===== src/rtl/result_display.sv =====
// -----------------------------------------------------------------------------
// result_display
//   Shows the processor's 14-bit result register on a 5-digit, time-multiplexed,
//   active-low 7-segment display. A sequential double-dabble engine (one shift
//   per clock, W shifts) converts each new value to BCD. The converted digits
//   are latched into a display register only after the conversion completes,
//   so the scanned digits never show partial BCD. Leading zeros are blanked.
//
//   Optional feature (macro RESULT_DISPLAY_HEX_EN): adds the hex_sel input.
//   When hex_sel is high the lower four digits show the last captured value
//   in hexadecimal and the top digit is blanked.
//
// Ports
//   clk        system clock, rising edge
//   rst        asynchronous, active-high reset
//   resultado  unsigned value to display, sampled every cycle (no strobe)
//   hex_sel    (RESULT_DISPLAY_HEX_EN only) 1 = hex view, 0 = decimal view
//   busy       high while a conversion is in progress
//   seg        active-low segments {g,f,e,d,c,b,a}
//   an         active-low one-hot digit enables, an[0] = units digit
//   dp         decimal point, active-low, held off
//
// Parameters
//   W            width of resultado; the digit layout assumes 14 (max 16383)
//   REFRESH_DIV  clk cycles each digit stays lit; minimum 2
// -----------------------------------------------------------------------------
module result_display #(
    parameter int W           = 14,
    parameter int REFRESH_DIV = 50000
) (
    input  logic         clk,
    input  logic         rst,
    input  logic [W-1:0] resultado,
`ifdef RESULT_DISPLAY_HEX_EN
    input  logic         hex_sel,
`endif
    output logic         busy,
    output logic [6:0]   seg,
    output logic [4:0]   an,
    output logic         dp
);

    localparam int ND = 5;
    localparam int CW = (W > 1) ? $clog2(W) : 1;
    localparam int PW = $clog2(REFRESH_DIV);

    typedef enum logic [1:0] {IDLE, SHIFT, LOAD} state_t;

    state_t                 state;
    logic [W-1:0]           last_val;
    logic [W-1:0]           bin;
    logic [4*ND-1:0]        bcd;
    logic [4*ND-1:0]        bcd_adj;
    logic [CW-1:0]          cnt;
    logic [ND-1:0][3:0]     disp;

    logic [PW-1:0]          presc;
    logic [2:0]             idx;

    // ------------------------------------------------------------------
    // Double-dabble: every nibble >= 5 gets +3 before the shift so that
    // the left shift carries correctly into the next decimal digit.
    // ------------------------------------------------------------------
    always_comb begin
        bcd_adj = bcd;
        for (int i = 0; i < ND; i++) begin
            if (bcd[4*i +: 4] >= 4'd5)
                bcd_adj[4*i +: 4] = bcd[4*i +: 4] + 4'd3;
        end
    end

    // ------------------------------------------------------------------
    // Conversion FSM. last_val only follows resultado at capture time, so
    // values that come and go while busy are skipped and the latest value
    // is picked up on the first IDLE cycle after the conversion.
    // ------------------------------------------------------------------
    always_ff @(posedge clk or posedge rst) begin
        if (rst) begin
            state    <= IDLE;
            last_val <= '0;
            bin      <= '0;
            bcd      <= '0;
            cnt      <= '0;
            disp     <= '0;
            busy     <= 1'b0;
        end else begin
            case (state)
                IDLE: begin
                    if (resultado != last_val) begin
                        bin      <= resultado;
                        last_val <= resultado;
                        bcd      <= '0;
                        cnt      <= '0;
                        busy     <= 1'b1;
                        state    <= SHIFT;
                    end
                end
                SHIFT: begin
                    bcd <= {bcd_adj[4*ND-2:0], bin[W-1]};
                    bin <= {bin[W-2:0], 1'b0};
                    cnt <= cnt + 1'b1;
                    if (cnt == CW'(W-1))
                        state <= LOAD;
                end
                LOAD: begin
                    disp  <= bcd;
                    busy  <= 1'b0;
                    state <= IDLE;
                end
                default: begin
                    busy  <= 1'b0;
                    state <= IDLE;
                end
            endcase
        end
    end

    // ------------------------------------------------------------------
    // Scan prescaler and digit index, free-running regardless of the FSM.
    // ------------------------------------------------------------------
`ifdef RESULT_DISPLAY_HEX_EN
    logic hex_mode;   // hex_sel sampled at slot boundaries only
`endif

    always_ff @(posedge clk or posedge rst) begin
        if (rst) begin
            presc <= '0;
            idx   <= '0;
`ifdef RESULT_DISPLAY_HEX_EN
            hex_mode <= 1'b0;
`endif
        end else if (presc == PW'(REFRESH_DIV - 1)) begin
            presc <= '0;
            idx   <= (idx == 3'd4) ? 3'd0 : idx + 3'd1;
`ifdef RESULT_DISPLAY_HEX_EN
            hex_mode <= hex_sel;
`endif
        end else begin
            presc <= presc + 1'b1;
        end
    end

    // ------------------------------------------------------------------
    // Segment decode (active low, {g,f,e,d,c,b,a}).
    // ------------------------------------------------------------------
    function automatic logic [6:0] seg_decode(input logic [3:0] d);
        case (d)
            4'h0:    seg_decode = 7'b1000000;
            4'h1:    seg_decode = 7'b1111001;
            4'h2:    seg_decode = 7'b0100100;
            4'h3:    seg_decode = 7'b0110000;
            4'h4:    seg_decode = 7'b0011001;
            4'h5:    seg_decode = 7'b0010010;
            4'h6:    seg_decode = 7'b0000010;
            4'h7:    seg_decode = 7'b1111000;
            4'h8:    seg_decode = 7'b0000000;
            4'h9:    seg_decode = 7'b0010000;
`ifdef RESULT_DISPLAY_HEX_EN
            4'hA:    seg_decode = 7'b0001000;
            4'hB:    seg_decode = 7'b0000011;
            4'hC:    seg_decode = 7'b1000110;
            4'hD:    seg_decode = 7'b0100001;
            4'hE:    seg_decode = 7'b0000110;
            4'hF:    seg_decode = 7'b0001110;
`endif
            default: seg_decode = 7'b1111111;
        endcase
    endfunction

    logic [ND-1:0][3:0] shown;
    logic [ND-1:0]      blank;

    // Outputs depend only on registered disp/last_val and idx, never on the
    // in-flight BCD registers.
    always_comb begin
`ifdef RESULT_DISPLAY_HEX_EN
        if (hex_mode)
            shown = {4'h0, 2'b00, last_val[13:12], last_val[11:8],
                     last_val[7:4], last_val[3:0]};
        else
            shown = disp;
`else
        shown = disp;
`endif
        // A digit is blank when it and every digit above it are zero; the
        // units digit always shows. In hex view shown[4] is 0, so it blanks.
        blank        = '0;
        blank[ND-1]  = (shown[ND-1] == 4'h0);
        for (int k = ND - 2; k >= 1; k--)
            blank[k] = blank[k+1] && (shown[k] == 4'h0);
        blank[0]     = 1'b0;

        seg = blank[idx] ? 7'b1111111 : seg_decode(shown[idx]);
        an  = ~(5'b00001 << idx);
    end

    assign dp = 1'b1;

endmodule


===== config.mk =====
export PLATFORM = asap7
export DESIGN_NAME = result_display
export DESIGN_NICKNAME = d
export VERILOG_FILES = /design/src/rtl/result_display.sv
export SDC_FILE = /design/constraint.sdc
export NUM_CORES = 1
export LEC_CHECK = 0
export BUFFER_PORTS_ARGS = -buffer_cell BUFx2_ASAP7_75t_R
export CAP_MARGIN = 20
export CORE_ASPECT_RATIO = 0.75
export CORE_MARGIN = 2
export CORE_UTILIZATION = 50
export CORNER = TC
export CTS_CLUSTER_SIZE = 8
export DETAILED_ROUTE_END_ITERATION = 8
export GPL_ROUTABILITY_DRIVEN = 0
export PLACE_DENSITY_LB_ADDON = 0.08
export SLEW_MARGIN = 5
export SYNTH_ARGS = -nofsm -noshare
export SYNTH_HDL_FRONTEND = slang
export SYNTH_SLANG_ARGS = --single-unit

===== constraint.sdc =====
# times in ps, capacitances in fF
create_clock -name clk -period 479 [get_ports clk]
set_clock_uncertainty 5 [all_clocks]
set_input_delay 23.95 -clock clk [delete_from_list [all_inputs] [get_ports clk]]
set_output_delay 23.95 -clock clk [all_outputs]
set_load 1 [all_outputs]

===== asap7_excerpts/config.mk =====
# From asap7/config.mk (excerpt)
# A value set with ?= is a default, which the design's own settings replace.
export DONT_USE_CELLS          = *x1p*_ASAP7* *xp*_ASAP7*
export DONT_USE_CELLS          += SDF* ICG*
export IO_PLACER_H             ?= M4
export IO_PLACER_V             ?= M5
export MIN_ROUTING_LAYER       ?= M2
export MIN_CLK_ROUTING_LAYER   ?= M4
export MAX_ROUTING_LAYER       ?= M7

===== asap7_excerpts/tech.lef =====
# From asap7/lef/asap7_tech_1x_201209.lef (excerpt)
LAYER M1
  TYPE ROUTING ;
  DIRECTION VERTICAL ;
  PITCH 0.036 ;
  WIDTH 0.018 ;
END M1
LAYER M2
  TYPE ROUTING ;
  DIRECTION HORIZONTAL ;
  WIDTH 0.018 ;
  PITCH 0.045 0.036 ;
END M2
LAYER M3
  TYPE ROUTING ;
  DIRECTION VERTICAL ;
  PITCH 0.036 ;
  WIDTH 0.018 ;
END M3
LAYER M4
  TYPE ROUTING ;
  DIRECTION HORIZONTAL ;
  PITCH 0.048 ;
  WIDTH 0.024 ;
END M4
LAYER M5
  TYPE ROUTING ;
  DIRECTION VERTICAL ;
  PITCH 0.048 ;
  WIDTH 0.024 ;
END M5
LAYER M6
  TYPE ROUTING ;
  DIRECTION HORIZONTAL ;
  PITCH 0.064 ;
  WIDTH 0.032 ;
END M6
LAYER M7
  TYPE ROUTING ;
  DIRECTION VERTICAL ;
  PITCH 0.064 ;
  WIDTH 0.032 ;
  TYPE ROUTING ;
  DIRECTION VERTICAL ;
END M7
# From asap7/lef/asap7sc7p5t_28_R_1x_220121a.lef (excerpt)
SITE asap7sc7p5t
  CLASS CORE ;
  SIZE 0.054 BY 0.270 ;
END asap7sc7p5t

===== asap7_excerpts/setRC.tcl =====
# From asap7/setRC.tcl (excerpt)
# kohm/um and fF/um, for estimates until the routed wires are extracted.
set_layer_rc -layer M2 -resistance 4.62311E-02 -capacitance 1.84542E-01
set_layer_rc -layer M3 -resistance 3.63251E-02 -capacitance 1.53955E-01
set_layer_rc -layer M4 -resistance 2.03083E-02 -capacitance 1.89434E-01
set_layer_rc -layer M5 -resistance 1.93005E-02 -capacitance 1.71593E-01
set_layer_rc -layer M6 -resistance 1.18619E-02 -capacitance 1.76146E-01
set_layer_rc -layer M7 -resistance 1.25311E-02 -capacitance 1.47030E-01
set_wire_rc -signal -resistance 3.23151E-02 -capacitance 1.73323E-01
set_wire_rc -clock -resistance 5.13971E-02 -capacitance 1.44549E-01

===== asap7_excerpts/cells.lib =====
/* Parts of the Liberty data used for synthesis and timing (excerpt, values as in the source). It
   holds, for a selection of cell families, the type with the most instances after synthesis of the
   first run. Some cells of the worst setup path after synthesis of the first run are included. Some
   of that path's arcs have their delay table, in full. Of an arc's conditions, only those that set
   its delay on the path are kept. All files have the units and conditions of the first. Everything
   else is left out. */
/* asap7/lib/NLDM/asap7sc7p5t_INVBUF_RVT_TT_nldm_220122.lib.gz */
library (asap7sc7p5t_INVBUF_RVT_TT_nldm_211120) {
  delay_model : table_lookup;
  capacitive_load_unit (1,ff);
  leakage_power_unit : "1pW";
  time_unit : "1ps";
  voltage_unit : "1V";
  nom_temperature : 25;
  nom_voltage : 0.7;
  operating_conditions (PVT_0P7V_25C) {
    process : 1;
    temperature : 25;
    voltage : 0.7;
  }
  cell (BUFx2_ASAP7_75t_R) {
    area : 0.0729;
    leakage_power () {
      value : 136.426;
    }
    pin (Y) {
      direction : output;
      function : "A";
    }
    pin (A) {
      direction : input;
      capacitance : 0.534279;
      rise_capacitance : 0.534279;
      fall_capacitance : 0.53423;
    }
  }
  cell (INVx1_ASAP7_75t_R) {
    area : 0.04374;
    leakage_power () {
      value : 51.1588;
    }
    pin (Y) {
      direction : output;
      function : "!A";
    }
    pin (A) {
      direction : input;
      capacitance : 0.619928;
      rise_capacitance : 0.619928;
      fall_capacitance : 0.619647;
    }
  }
}
/* asap7/lib/NLDM/asap7sc7p5t_SEQ_RVT_TT_nldm_220123.lib */
library (asap7sc7p5t_SEQ_RVT_TT_nldm_220123) {
  cell (DFFASRHQNx1_ASAP7_75t_R) {
    area : 0.37908;
    leakage_power () {
      value : 288.555;
    }
    pin (QN) {
      direction : output;
      function : "IQN";
    }
    pin (CLK) {
      direction : input;
      capacitance : 0.462899;
      rise_capacitance : 0.462899;
      fall_capacitance : 0.461096;
    }
    pin (D) {
      direction : input;
      capacitance : 0.561679;
      rise_capacitance : 0.561679;
      fall_capacitance : 0.558755;
    }
    pin (RESETN) {
      direction : input;
      capacitance : 0.73979;
      rise_capacitance : 0.73979;
      fall_capacitance : 0.737324;
    }
    pin (SETN) {
      direction : input;
      capacitance : 1.07945;
      rise_capacitance : 1.07724;
      fall_capacitance : 1.07945;
    }
    ff (IQN,IQNN) {
      clear : "!SETN";
      clocked_on : "CLK";
      next_state : "!D";
      preset : "!RESETN";
    }
  }
}
/* asap7/lib/NLDM/asap7sc7p5t_SIMPLE_RVT_TT_nldm_211120.lib.gz */
library (asap7sc7p5t_SIMPLE_RVT_TT_nldm_211120) {
  lu_table_template (delay_template_7x7_x1) {
    variable_1 : input_net_transition;
    variable_2 : total_output_net_capacitance;
  }
  cell (AND2x4_ASAP7_75t_R) {
    area : 0.1458;
    pin (Y) {
      direction : output;
      function : "(A * B)";
      timing () {
        related_pin : "B";
        timing_sense : positive_unate;
        timing_type : combinational;
        cell_rise (delay_template_7x7_x1) {
          index_1 ("5, 10, 20, 40, 80, 160, 320");
          index_2 ("2.88, 5.76, 11.52, 23.04, 46.08, 92.16, 184.32");
          values ( \
            "18.6756, 22.2682, 28.5449, 40.2857, 63.2685, 109.031, 200.424", \
            "20.1789, 23.7591, 30.0405, 41.7883, 64.7817, 110.548, 201.936", \
            "23.3771, 26.9482, 33.2286, 44.9868, 67.9941, 113.772, 205.17", \
            "28.2726, 31.9331, 38.3142, 50.109, 73.11, 118.879, 210.289", \
            "34.775, 38.4717, 44.768, 56.6828, 79.77, 125.643, 216.998", \
            "43.2358, 47.1337, 53.5716, 65.3114, 88.4222, 134.665, 225.958", \
            "53.4335, 57.8262, 64.5998, 76.3532, 99.2799, 145.099, 236.736" \
          );
        }
      }
    }
    pin (A) {
      direction : input;
      capacitance : 1.02282;
      rise_capacitance : 1.02282;
      fall_capacitance : 1.00014;
    }
    pin (B) {
      direction : input;
      capacitance : 0.986417;
      rise_capacitance : 0.98545;
      fall_capacitance : 0.986417;
    }
  }
  cell (NAND2x1_ASAP7_75t_R) {
    area : 0.08748;
    leakage_power () {
      value : 91.2355;
    }
    pin (Y) {
      direction : output;
      function : "(!A) + (!B)";
    }
    pin (A) {
      direction : input;
      capacitance : 0.990183;
      rise_capacitance : 0.990183;
      fall_capacitance : 0.953971;
    }
    pin (B) {
      direction : input;
      capacitance : 0.990331;
      rise_capacitance : 0.988843;
      fall_capacitance : 0.990331;
    }
  }
  cell (OR4x1_ASAP7_75t_R) {
    area : 0.10206;
    pin (Y) {
      direction : output;
      function : "(A) + (B) + (C) + (D)";
      timing () {
        related_pin : "A";
        timing_sense : positive_unate;
        timing_type : combinational;
        cell_fall (delay_template_7x7_x1) {
          index_1 ("5, 10, 20, 40, 80, 160, 320");
          index_2 ("0.72, 1.44, 2.88, 5.76, 11.52, 23.04, 46.08");
          values ( \
            "31.7586, 35.8419, 42.4204, 53.4668, 73.1916, 110.874, 185.607", \
            "32.5444, 36.6141, 43.2247, 54.2586, 73.9771, 111.687, 186.401", \
            "34.8746, 38.9533, 45.5377, 56.5837, 76.3293, 114.017, 188.751", \
            "40.6072, 44.657, 51.1899, 62.2446, 81.9758, 119.677, 194.4", \
            "49.3428, 53.5045, 60.4767, 71.8602, 91.7959, 129.553, 204.302", \
            "62.3564, 66.7744, 73.6248, 84.9738, 105.066, 143.264, 217.928", \
            "81.5583, 86.2878, 93.4991, 105.023, 125.225, 163.369, 238.772" \
          );
        }
      }
    }
    pin (A) {
      direction : input;
      capacitance : 0.596175;
      rise_capacitance : 0.596175;
      fall_capacitance : 0.592498;
    }
    pin (B) {
      direction : input;
      capacitance : 0.551855;
      rise_capacitance : 0.541074;
      fall_capacitance : 0.551855;
    }
    pin (C) {
      direction : input;
      capacitance : 0.547777;
      rise_capacitance : 0.537029;
      fall_capacitance : 0.547777;
    }
    pin (D) {
      direction : input;
      capacitance : 0.567232;
      rise_capacitance : 0.554792;
      fall_capacitance : 0.567232;
    }
  }
  cell (XOR2x2_ASAP7_75t_R) {
    area : 0.16038;
    pin (Y) {
      direction : output;
      function : "(A * !B) + (!A * B)";
      timing () {
        related_pin : "B";
        timing_sense : negative_unate;
        timing_type : combinational;
        when : "A";
        cell_rise (delay_template_7x7_x1) {
          index_1 ("5, 10, 20, 40, 80, 160, 320");
          index_2 ("1.44, 2.88, 5.76, 11.52, 23.04, 46.08, 92.16");
          values ( \
            "32.5345, 36.3248, 42.84, 54.7157, 77.7193, 123.356, 214.509", \
            "34.2749, 38.0655, 44.5554, 56.4433, 79.4343, 125.095, 216.234", \
            "37.7394, 41.5295, 48.0387, 59.902, 82.9035, 128.555, 219.702", \
            "43.6157, 47.4716, 53.9766, 65.8144, 88.7999, 134.452, 225.6", \
            "52.0016, 55.7896, 62.2897, 74.1808, 97.1982, 142.854, 233.986", \
            "63.9462, 67.7605, 74.2719, 86.1931, 109.219, 154.952, 246.014", \
            "81.2097, 85.0174, 91.5746, 103.507, 126.559, 172.199, 263.328" \
          );
        }
      }
    }
    pin (A) {
      direction : input;
      capacitance : 0.920837;
      rise_capacitance : 0.839147;
      fall_capacitance : 0.920837;
    }
    pin (B) {
      direction : input;
      capacitance : 0.972031;
      rise_capacitance : 0.972031;
      fall_capacitance : 0.964337;
    }
  }
}

# Use of the excerpt's cells after synthesis of the first run
synth_cell_usage:
  columns: ["lib_cell", "count", "area_um2"]
  rows:
  - ["DFFASRHQNx1", 94, 35.634]
  - ["INVx1", 45, 1.968]
  - ["NAND2x1", 40, 3.499]
  - ["BUFx2", 34, 2.479]
  - ["OR4x1", 12, 1.225]
  - ["XOR2x2", 3, 0.481]
  - ["AND2x4", 1, 0.146]
  - ["types not in the excerpt (26)", 257, 29.393]
  - ["total", 486, 74.825]

# Slew, load and delay along the worst setup path after synthesis of the first run
# No wires, ideal clock.
synth_launch:
  path_kind: "reg-to-reg"
  launch_clock_arrival_ps: 0.0
synth_path_arcs:
  columns: ["lib_cell", "pins", "edge_in_out", "in_slew_ps", "output_load_fF", "arc_delay_ps"]
  rows:
  - ["DFFASRHQNx1", "CLK->QN", "rise->fall", 0.0, 3.76, 69.6]
  - ["OR4x1", "A->Y", "fall->fall", 43.7, 0.63, 40.9]
  - ["BUFx3", "A->Y", "fall->fall", 13.8, 5.21, 25.0]
  - ["OR4x1", "C->Y", "fall->fall", 16.3, 3.39, 50.9]
  - ["OR5x1", "E->Y", "fall->fall", 32.2, 1.51, 55.3]
  - ["OR2x2", "B->Y", "fall->fall", 22.3, 1.50, 28.2]
  - ["XOR2x2", "B->Y", "fall->rise", 11.8, 0.99, 33.7]
  - ["AND2x4", "B->Y", "rise->rise", 10.8, 0.56, 17.6]
synth_capture:
  arrival_time_ps: 321.1
  required_time_ps: 455.4
  path_slack_ps: 134.3

==> results by group, run 1 <==
Setup path
  • Crit-path max cell delay: 82 ps
  • Cell mode on critical path: AO21x1
  • Slowest cell on crit path: DFFASRHQNx1
  • Worst Setup Path Type: reg2out
  • Worst reg2reg path depth: 6
  • CP cell instances: INVx1, AO21x1, OR3x1, NAND2x1, XNOR2x2, AO21x1, BUFx2
  • CP top delay family: flip-flops
  • Startpoint Class: flop
  • Worst Path Buf+Inv: 2
  • Crit path max fanout: 13
  • Critical Path Stages: 7
  • Arrival time worst endpoint: 404 ps
  • Setup crit end kind: primary output
  • Critical path required time: 450 ps

Synthesis
  • Mean Syn Cell Area: 0.154 um^2
  • Yosys top cell by area: DFFASRHQNx1
  • Synth Warn #: 1
  • Count of cell types in the netlist: 33
  • Post-synthesis sequential area ratio: 47.6%
  • Synth Cell Area: 74.8 um^2
  • Largest family of logic cells by synthesized area: compound AO/OA/AOI/OAI gates
  • Synth area leaders: DFFASRHQNx1, XNOR2x2, NAND2x1
  • Adder and majority gate portion of the synthesized area: 0%
  • Number of synthesized register bits: 94
  • Synth top area share: 47.6%
  • Compound-Gate Fraction of Synth Area: 23.2%
  • Mapped Cells: 486
  • Post-synthesis xor/xnor area fraction: 6.00%
  • Simple-gate share of the synthesized area: 16.6%

Die
  • Starting density of the core: 51.9%
  • DIE WIDTH: 18.1 um
  • # IOs: 30
  • Die Height: 14.6 um
  • DIE AREA: 265 um^2
  • Area of the core: 144 um^2
  • Num rows: 38

STA
  • Post-route minimum period: 432 ps
  • RSZ-0062 raised after global routing: no
  • Setup violations, final: 0
  • Final hold viol count: 0
  • Worst slew pin tran: 142 ps
  • Final worst-path setup slack: 46.5 ps
  • Setup TNS: 0 ps
  • Period utilization: 90.3%
  • Final slew viol count: 0
  • Fmax: 2.31 GHz
  • Max-slew headroom: 55.7%

Clocking
  • H-tree depth: 3
  • CTS Buffer Depth: 2
  • Setup bufs post-CTS: 0
  • TritonCTS sink count: 94
  • Clk slew on worst S/H paths: 27 ps
  • CTS tree: done
  • Clock root buffer: BUFx4
  • Worst-Skew Late Latency: 66 ps
  • Num CTS Buffers: 9

Finish
  • Final Util: 59.7%
  • Fill count: 783
  • Diodes inserted: 0
  • Finished Layout Cells: 707
  • Area Growth Syn to Fin: 14.9%
  • Share of cells above drive strength 1: 31.1%
  • Nets: 643

Run
  • Max-cap violations: 0

Placement
  • Place WS: 103 ps
  • DP Cell Count: 654
  • IO buf count: 28
  • DP HPWL: 932 um

Drt
  • Number of remaining DRC errors: 0
  • Final ANT Viol Nets: 0
  • DR pass1 iterations: 4
  • Routed wire length: 1.34 mm
  • Avg WL per Cell: 1.89 um
  • 1st-iter DRT viols: 152
  • Routed vias/inst: 7.19
  • Vias after detailed routing: 5085

Pwr
  • Cell area power density: 12300 nW/um^2
  • Leakage power: 0.0562 uW
  • Max rail drop VDD: 0.00370 V

Min path
  • Min-delay worst type: in2async

GRT
  • First-pass GRT wire length: 2.22 mm
  • Vias in the first global route: 4544
  • GRT overflow: 0
  • GRT Total Usage: 6.27%
  • Pin count of the biggest net entering global routing: 76

Run status
  • Status: finished clean
-- report_power, final --
part	internal (uW)	switching [uW]	leakage [uW]
logic	267	216	0.0382
clock network	60.7	75.5	0.00213
registers	335	104	0.0159
total	663	396	0.0562
-- layer usage --
metal,GRT usage (%),share of wire [%],vias to the layer above,routed length (um)
M3,11.2,47,238,635
M5,1.41,2.0,0,27
M1,-,-,1875,-
M6,0,0,0,0
M7,0,0,-,0
M2,16.1,42,2942,568
M4,2.16,8.0,30,107
-- cells by family (layout without fill, tap and decap cells) --
| kind of cell | after synthesis | after routing |
|---|---|---|
| simple gates | 136 | 136 |
| compound gates | 143 | 143 |
| buf+inv | 84 | 135 |
| flops | 94 | 94 |
| xor+xnor | 28 | 28 |
| other cells | 1 | 95 |
-- cell usage in the layout, fill, tap and decap left out, drive strengths merged, types with 17 or more instances in the layout --
master,n
OAI21,17
TIEHI,95
AOI21,29
DFFASRHQN,94
BUF,88
AO21,22
OR3,24
OA21,27
NAND2,40
XNOR2,25
INV,47
AND3,28
-- sequential cells by signal, summed over array words and instances, names as in the netlist --
signal,count
bcd,20
last_val,14
disp,20
bin,14
busy,1
cnt,4
idx,3
presc,16
state,2
-- synthesized netlist by cell type --
library cell / number
OR4x1: 12
AND2x4: 1
NAND3x1: 2
OR5x1: 1
AO21x1: 22
OAI21x1: 17
AOI21x1: 29
NAND2x1: 40
AOI221x1: 1
OA22x2: 2
DFFASRHQNx1: 94
BUFx3: 5
OA21x2: 27
TIEHIx1: 1
NOR2x1: 5
AO31x2: 1
AND4x1: 2
BUFx2: 34
OA222x2: 13
AO221x1: 2
AND5x1: 2
OAI22x1: 12
XOR2x2: 3
OA211x2: 11
XNOR2x2: 25
AND3x1: 28
OR3x1: 24
AO33x2: 1
AND2x2: 12
OR2x2: 7
AO22x1: 3
INVx1: 45
AO211x2: 2
-- stage by stage --
| step | cell area, um^2 | total power (uW) | hold slack, ps |
|---|---|---|---|
| after floorplan | 78.9 | 869 | 23.2 |
| after global placement | 81.1 | 914 | 47.6 |
| after detailed placement | 81.1 | 922 | 48.7 |
| after CTS | 84.9 | 1060 | 0.160 |
| after global routing | 85.9 | 1100 | 4.88 |
| final | 85.9 | 1060 | 6.56 |
-- cell type report --
cell class              count  area [um^2]  area share [%]
multi-input cells         307         34.3            39.9
clock inverters             2        0.175           0.204
flip-flops and latches     94         35.6            41.5
tie cells                  95         4.16            4.83
clock buffers              13         1.55            1.80
inverters                  45         2.00            2.32
repair buffers             75         5.96            6.94
well taps                  76         2.22            2.58
-- worst min-delay path: stages --
cell and delay, ps:
BUFx2 15, BUFx2 17, BUFx2 19, INVx3 40
-- path summary, 6_finish.rpt --
path,from,end,slack [ps]
setup / recovery,idx[1],seg[1],47
hold / removal,rst,bcd[16],7
setup reg to reg,last_val[8],cnt[1],103
hold reg to reg,disp[0],disp[0],51
max in group asynchronous,rst,presc[12],321
min in group clk,resultado[0],bin[0],8
-- repair_timing --
action / in CTS / in global routing
hold endpoints to repair: 28 / 40
hold buffers: 28 / 9
gates resized for setup: 0 / 0
setup endpoints to repair: 0 / 0
No activity file was read; power rests on OpenSTA's default activity.
==> inputs of run 2 (changes only) <==
--- a/config.mk
+++ b/config.mk
@@ -15,6 +15,7 @@
 export DETAILED_ROUTE_END_ITERATION = 8
 export GPL_ROUTABILITY_DRIVEN = 0
 export PLACE_DENSITY_LB_ADDON = 0.08
+export REMOVE_ABC_BUFFERS = 1
 export SLEW_MARGIN = 5
 export SYNTH_ARGS = -nofsm -noshare
 export SYNTH_HDL_FRONTEND = slang
==> run 2 against run 1 <==
Compared with the run above: non-clock buffer count is 6 lower; largest power group unchanged; die area stayed put; sequential share of layout area is 0.13 points higher.
==> results by group, run 2 (synthesized netlist as in run 1, its figures left out) <==
Clocking
  • H-tree depth: 3 (unchanged)
  • Hold_buf cts: 28 (unchanged)
  • Setup bufs post-CTS: 0 (unchanged)
  • TritonCTS sink count: 94 (unchanged)
  • CTS Buffer Depth: 2 (unchanged)
  • Clock root buffer: BUFx4 (unchanged)
  • Num CTS Buffers: 9 (unchanged)
  • Post-CTS Resized: 0 (unchanged)
  • Clk slew on worst S/H paths: 27 ps (about the same)
  • CTS tree: done (unchanged)
  • Worst-Skew Late Latency: 66 ps (about the same)

Pwr
  • Power, Total: 1060 uW (about the same)
  • Cell area power density: 12300 nW/um^2 (about the same)
  • Leakage power: 0.0560 uW (was 0.0562 uW)
  • Max rail drop VDD: 0.00356 V (was 0.00370 V)

GRT
  • Pin count of the biggest net entering global routing: 77 (was 76)
  • First-pass GRT wire length: 2.16 mm (was 2.22 mm)
  • GRT overflow: 0 (unchanged)
  • Vias in the first global route: 4462 (was 4544)
  • GRT Total Usage: 6.03% (was 6.27%)

Drt
  • Avg WL per Cell: 1.85 um (was 1.89 um)
  • Routed wire length: 1.30 mm (was 1.34 mm)
  • M3 Wirelength: 597 um (was 635 um)
  • DR pass1 iterations: 3 (was 4)
  • Top Layer Used: M5 (unchanged)
  • Routed vias/inst: 7.06 (was 7.19)
  • Final ANT Viol Nets: 0 (unchanged)
  • M2 Routed Length: 553 um (was 568 um)
  • 1st-iter DRT viols: 191 (was 152)
  • M4 wire len: 116 um (was 107 um)
  • Number of remaining DRC errors: 0 (unchanged)
  • Vias after detailed routing: 4956 (was 5085)

Placement
  • DP HPWL: 881 um (was 932 um)
  • IO buf count: 28 (unchanged)
  • Place WS: 114 ps (was 103 ps)

Setup path
  • Crit-path max cell delay: 58 ps (was 82 ps)
  • CP top delay family: buffers and inverters (was flip-flops)
  • Setup crit end kind: primary output (unchanged)
  • Crit path max fanout: 18 (was 13)
  • Cell mode on critical path: AO21x1 (unchanged)
  • Startpoint Class: flop (unchanged)
  • Worst Setup Path Type: reg2out (unchanged)
  • CP cell instances: BUFx3, INVx1, AO21x1, OR3x1, NAND2x1, XNOR2x2, AO21x1, BUFx2 (was INVx1, AO21x1, OR3x1, NAND2x1, XNOR2x2, AO21x1, BUFx2)
  • Critical path required time: 450 ps (about the same)
  • Arrival time worst endpoint: 412 ps (was 404 ps)
  • Worst Path Buf+Inv: 3 (was 2)
  • Slowest cell on crit path: DFFASRHQNx1 (unchanged)

STA
  • Period utilization: 92.1% (was 90.3%)
  • Setup TNS: 0 ps (unchanged)
  • Post-route minimum period: 441 ps (was 432 ps)
  • Max-slew headroom: 31.8% (was 55.7%)
  • Fmax: 2.27 GHz (was 2.31 GHz)
  • RSZ-0062 raised after global routing: no (unchanged)
  • Final worst-path setup slack: 38.0 ps (was 46.5 ps)
  • Setup violations, final: 0 (unchanged)
  • Worst slew pin tran: 218 ps (was 142 ps)
  • Final slew viol count: 0 (unchanged)
  • Final hold viol count: 0 (unchanged)

Finish
  • Area Growth Syn to Fin: 14.5% (was 14.9%)
  • Most frequent cells in the layout: TIEHIx1, DFFASRHQNx1, BUFx2, INVx1, NAND2x1 (unchanged)
  • Largest regs: bcd: 20 flops, disp: 20 flops, presc: 16 flops (unchanged)
  • Share of cells above drive strength 1: 30.5% (was 31.1%)
  • Diodes inserted: 0 (unchanged)
  • Commonest non-fill, non-tap cell in the layout: TIEHIx1 (unchanged)
  • Final Util: 59.5% (was 59.7%)
  • Nets: 637 (was 643)

Die
  • DIE AREA: 265 um^2 (unchanged)
  • Num rows: 38 (unchanged)
  • # IOs: 30 (unchanged)
  • Die Height: 14.6 um (unchanged)
  • Starting density of the core: 51.9% (unchanged)
  • Area of the core: 144 um^2 (unchanged)
  • DIE WIDTH: 18.1 um (unchanged)

Min path
  • Min-delay worst type: in2async (unchanged)

Run status
  • Status: finished clean (unchanged)

Run
  • Max-cap violations: 0 (unchanged)
==> run 2: final timing paths <==
check | cells past startpoint | slack [ps] | end | from
worst max-delay path | 8 | 38 | seg[1] | idx[1]
worst min-delay path | 5 | 5 | bin[11] | rst
worst max register to register | 6 | 114 | presc[15] | presc[0]
worst min register to register | 1 | 51 | bin[0] | bin[0]
max in group asynchronous | 6 | 399 | cnt[2] | rst
min in group clk | 5 | 10 | bin[0] | resultado[0]
==> run 2: layer usage <==
| metal | vias to the layer above | GRT usage (%) |
|---|---|---|
| M1 | 1864 | - |
| M2 | 2808 | 15.4 |
| M3 | 259 | 10.8 |
| M4 | 25 | 2.16 |
| M5 | 0 | 1.31 |
| M6 | 0 | 0 |
| M7 | - | 0 |
==> run 2: final cells by class <==
type / count / area, um^2
clock buffers: 12 / 1.34
flip-flops and latches: 94 / 35.6
inverters: 45 / 2.00
multi-input cells: 307 / 34.3
clock inverters: 4 / 0.365
tie cells: 95 / 4.16
repair buffers: 69 / 5.70
well taps: 76 / 2.22
fillers: 735 / 58.4
==> run 2: tightest hold or removal path: stages <==
cell	delay, ps
BUFx2	15
BUFx2	17
BUFx2	19
INVx3	8
BUFx16f	21
==> run 2: through the flow <==
step | hold slack, ps | instances | instance area (um^2)
CTS | 2.16 | 697 | 84.8
global route | 1.49 | 702 | 85.7
finish | 4.83 | 702 | 85.7
floorplan | 23.2 | 541 | 76.0
detailed placement | 50.7 | 653 | 81.1
global placement | 50.8 | 653 | 81.1
==> run 2: power breakdown <==
| group | leakage [uW] | internal [uW] | total (uW) | switching [uW] |
|---|---|---|---|---|
| combinational | 0.0381 | 268 | 482 | 215 |
| clock | 0.00205 | 54.4 | 132 | 78.1 |
| sequential | 0.0159 | 335 | 440 | 105 |
| total | 0.0560 | 657 | 1060 | 398 |
==> inputs of run 3 (changes only) <==
--- a/config.mk
+++ b/config.mk
@@ -7,6 +7,8 @@
 export LEC_CHECK = 0
 export BUFFER_PORTS_ARGS = -buffer_cell BUFx2_ASAP7_75t_R
 export CAP_MARGIN = 20
+export CELL_PAD_IN_SITES_DETAIL_PLACEMENT = 0
+export CELL_PAD_IN_SITES_GLOBAL_PLACEMENT = 1
 export CORE_ASPECT_RATIO = 0.75
 export CORE_MARGIN = 2
 export CORE_UTILIZATION = 50
==> run 3 against run 2 <==
Compared with the run above: the flow now finishes with violations (hold timing); combinational power fell by 0.8%; sequential share of layout area rose by 0.28 points; final area is 0.66% lower; via count down 0.77%; sequential cell count stayed put; non-clock buffer count decreased by 4.
==> results by group, run 3 (synthesized netlist as in run 1, its figures left out) <==
Run status
  • Status: complete, but fails checks (was finished clean)
  • Failing checks: hold timing

Finish
  • Area Growth Syn to Fin: 13.7% (was 14.5%)
  • Commonest non-fill, non-tap cell in the layout: TIEHIx1 (unchanged)
  • Largest regs: bcd: 20 flops, disp: 20 flops, presc: 16 flops (unchanged)
  • Share of cells above drive strength 1: 30.1% (was 30.5%)
  • Final Util: 59.1% (was 59.5%)
  • Nets: 633 (was 637)
  • Diodes inserted: 0 (unchanged)
  • Most frequent cells in the layout: TIEHIx1, DFFASRHQNx1, BUFx2, INVx1, NAND2x1 (unchanged)

Setup path
  • Cell mode on critical path: AO21x1 (unchanged)
  • Critical Path Stages: 8 (unchanged)
  • CP top delay family: buffers and inverters (unchanged)
  • Slowest cell on crit path: DFFASRHQNx1 (unchanged)
  • R2r setup slk: 110 ps (was 114 ps)
  • End point of the critical path: seg[1] (unchanged)
  • CP cell instances: BUFx3, INVx1, AO21x1, OR3x1, NAND2x1, XNOR2x2, AO21x1, BUFx2 (unchanged)
  • Worst reg2reg path depth: 6 (unchanged)
  • Worst Path Buf+Inv: 3 (unchanged)
  • Startpoint Class: flop (unchanged)
  • Arrival time worst endpoint: 413 ps (was 412 ps)
  • Setup crit end kind: primary output (unchanged)
  • Crit path max fanout: 18 (unchanged)
  • FF-to-FF Start: last_val[8] (was presc[0])
  • Crit-path max cell delay: 58 ps (about the same)
  • Critical path required time: 450 ps (about the same)
  • Worst Setup Path Type: reg2out (unchanged)
  • Worst setup path start: idx[1] (unchanged)
  • RR Endpoint: bin[7] (was presc[15])

STA
  • Period utilization: 92.2% (was 92.1%)
  • Post-route minimum period: 442 ps (was 441 ps)
  • Worst slew pin tran: 252 ps (was 218 ps)
  • Fmax: 2.26 GHz (was 2.27 GHz)
  • Setup violations, final: 0 (unchanged)
  • RSZ-0062 raised after global routing: no (unchanged)
  • Max-slew headroom: 21.3% (was 31.8%)
  • Final hold viol count: 1 (was 0)
  • Final slew viol count: 0 (unchanged)
  • Setup TNS: 0 ps (unchanged)
  • Min Hold Slack: -0.260 ps (was 4.83 ps)

GRT
  • First-pass GRT wire length: 2.17 mm (was 2.16 mm)
  • GRT Total Usage: 6.18% (was 6.03%)
  • Vias in the first global route: 4311 (was 4462)
  • GRT overflow: 0 (unchanged)
  • Pin count of the biggest net entering global routing: 75 (was 77)

Clocking
  • Post-CTS Resized: 0 (unchanged)
  • TritonCTS sink count: 94 (unchanged)
  • Clk slew on worst S/H paths: 29 ps (was 27 ps)
  • CTS tree: done (unchanged)
  • Worst-Skew Late Latency: 67 ps (was 66 ps)
  • Num CTS Buffers: 9 (unchanged)
  • H-tree depth: 3 (unchanged)
  • Clock root buffer: BUFx4 (unchanged)
  • Setup bufs post-CTS: 0 (unchanged)
  • Hold_buf cts: 29 (was 28)
  • CTS Buffer Depth: 2 (unchanged)

Min path
  • Min-delay worst type: in2async (unchanged)

Die
  • Die Height: 14.6 um (unchanged)
  • # IOs: 30 (unchanged)
  • Area of the core: 144 um^2 (unchanged)
  • Num rows: 38 (unchanged)
  • DIE WIDTH: 18.1 um (unchanged)
  • DIE AREA: 265 um^2 (unchanged)
  • Starting density of the core: 51.9% (unchanged)

Run
  • Max-cap violations: 0 (unchanged)

Drt
  • DR pass1 iterations: 4 (was 3)
  • Final ANT Viol Nets: 0 (unchanged)
  • Vias after detailed routing: 4918 (was 4956)
  • Avg WL per Cell: 1.90 um (was 1.85 um)
  • M3 Wirelength: 599 um (was 597 um)
  • Routed wire length: 1.33 mm (was 1.30 mm)
  • 1st-iter DRT viols: 195 (was 191)
  • Number of remaining DRC errors: 0 (unchanged)
  • M2 Routed Length: 611 um (was 553 um)
  • Routed vias/inst: 7.05 (was 7.06)
  • Top Layer Used: M6 (was M5)
  • M4 wire len: 81 um (was 116 um)

Pwr
  • Max rail drop VDD: 0.00390 V (was 0.00356 V)
  • Flop pwr share: 41.7% (about the same)
  • Switching Share: 38.1% (was 37.7%)
  • Comb pwr share: 45.2% (was 45.7%)
  • Clock power share: 13.1% (was 12.6%)
  • Power Internal: 656 uW (was 657 uW)
  • Leakage power: 0.0549 uW (was 0.0560 uW)
  • NetSw: 403 uW (was 398 uW)
  • Cell area power density: 12400 nW/um^2 (was 12300 nW/um^2)

Placement
  • IO buf count: 28 (unchanged)
  • DP HPWL: 916 um (was 881 um)
-- run 3: changes by cell type in the layout (fill, tap and decap cells not counted), sizes merged --
cell | previous run | this run
BUF | 81 | 76
CKINVDC | 0 | 1
-- run 3: power groups by stage --
| stage | Clock, uW | Sequential, uW | Combinational (uW) |
|---|---|---|---|
| 2_1_floorplan | 0 | 436 | 410 |
| 3_3_place_gp | 0 | 446 | 467 |
| 6_report | 139 | 442 | 478 |
| 5_1_grt | 149 | 449 | 504 |
| 3_5_place_dp | 0 | 448 | 473 |
| 4_1_cts | 142 | 441 | 479 |
-- run 3: worst min path at each step --
stage / slack, ps / from / to
after CTS: 5 / resultado[0] / bin[0]
final: -0.3 / rst / last_val[10]
after detailed placement: 48 / resultado[0] / bin[0]
after global placement: 48 / resultado[0] / bin[0]
after global routing: 4 / resultado[0] / bin[0]
after floorplan: 23 / resultado[0] / bin[0]
-- run 3: worst min-delay path, cell delays in order --
cell	delay, ps
BUFx2	15
BUFx2	19
INVx3	61
-- run 3: final cells by class --
| class | count | area, um^2 |
|---|---|---|
| Timing Repair Buffer | 65 | 4.86 |
| Clock inverter | 5 | 0.685 |
| Clock buffer | 11 | 1.30 |
| Tap cell | 76 | 2.22 |
| Sequential cell | 94 | 35.6 |
| Multi-Input combinational cell | 307 | 34.3 |
| Fill cell | 756 | 58.9 |
| Inverter | 45 | 2.00 |
| Tie cell | 95 | 4.16 |
-- run 3: layer usage --
metal / GRT usage (%) / vias to the layer above
M6: 0 / 0
M4: 2.05 / 28
M7: 0 / -
M3: 10.5 / 216
M2: 16.5 / 2816
M5: 1.41 / 2
M1: - / 1856
-- run 3: per-stage QoR --
stage                     hold slack (ps)  instance area, um^2  std cells  total power (uW)  setup slack, ps
after CTS                            4.57                 85.1        698              1060             36.6
after floorplan                      23.2                 76.0        541               846             54.4
final                              -0.260                 85.1        698              1060             37.2
after detailed placement             48.4                 81.0        653               921              111
after global placement               47.9                 81.0        653               913              114
after global routing                 3.64                 85.1        698              1100             16.1
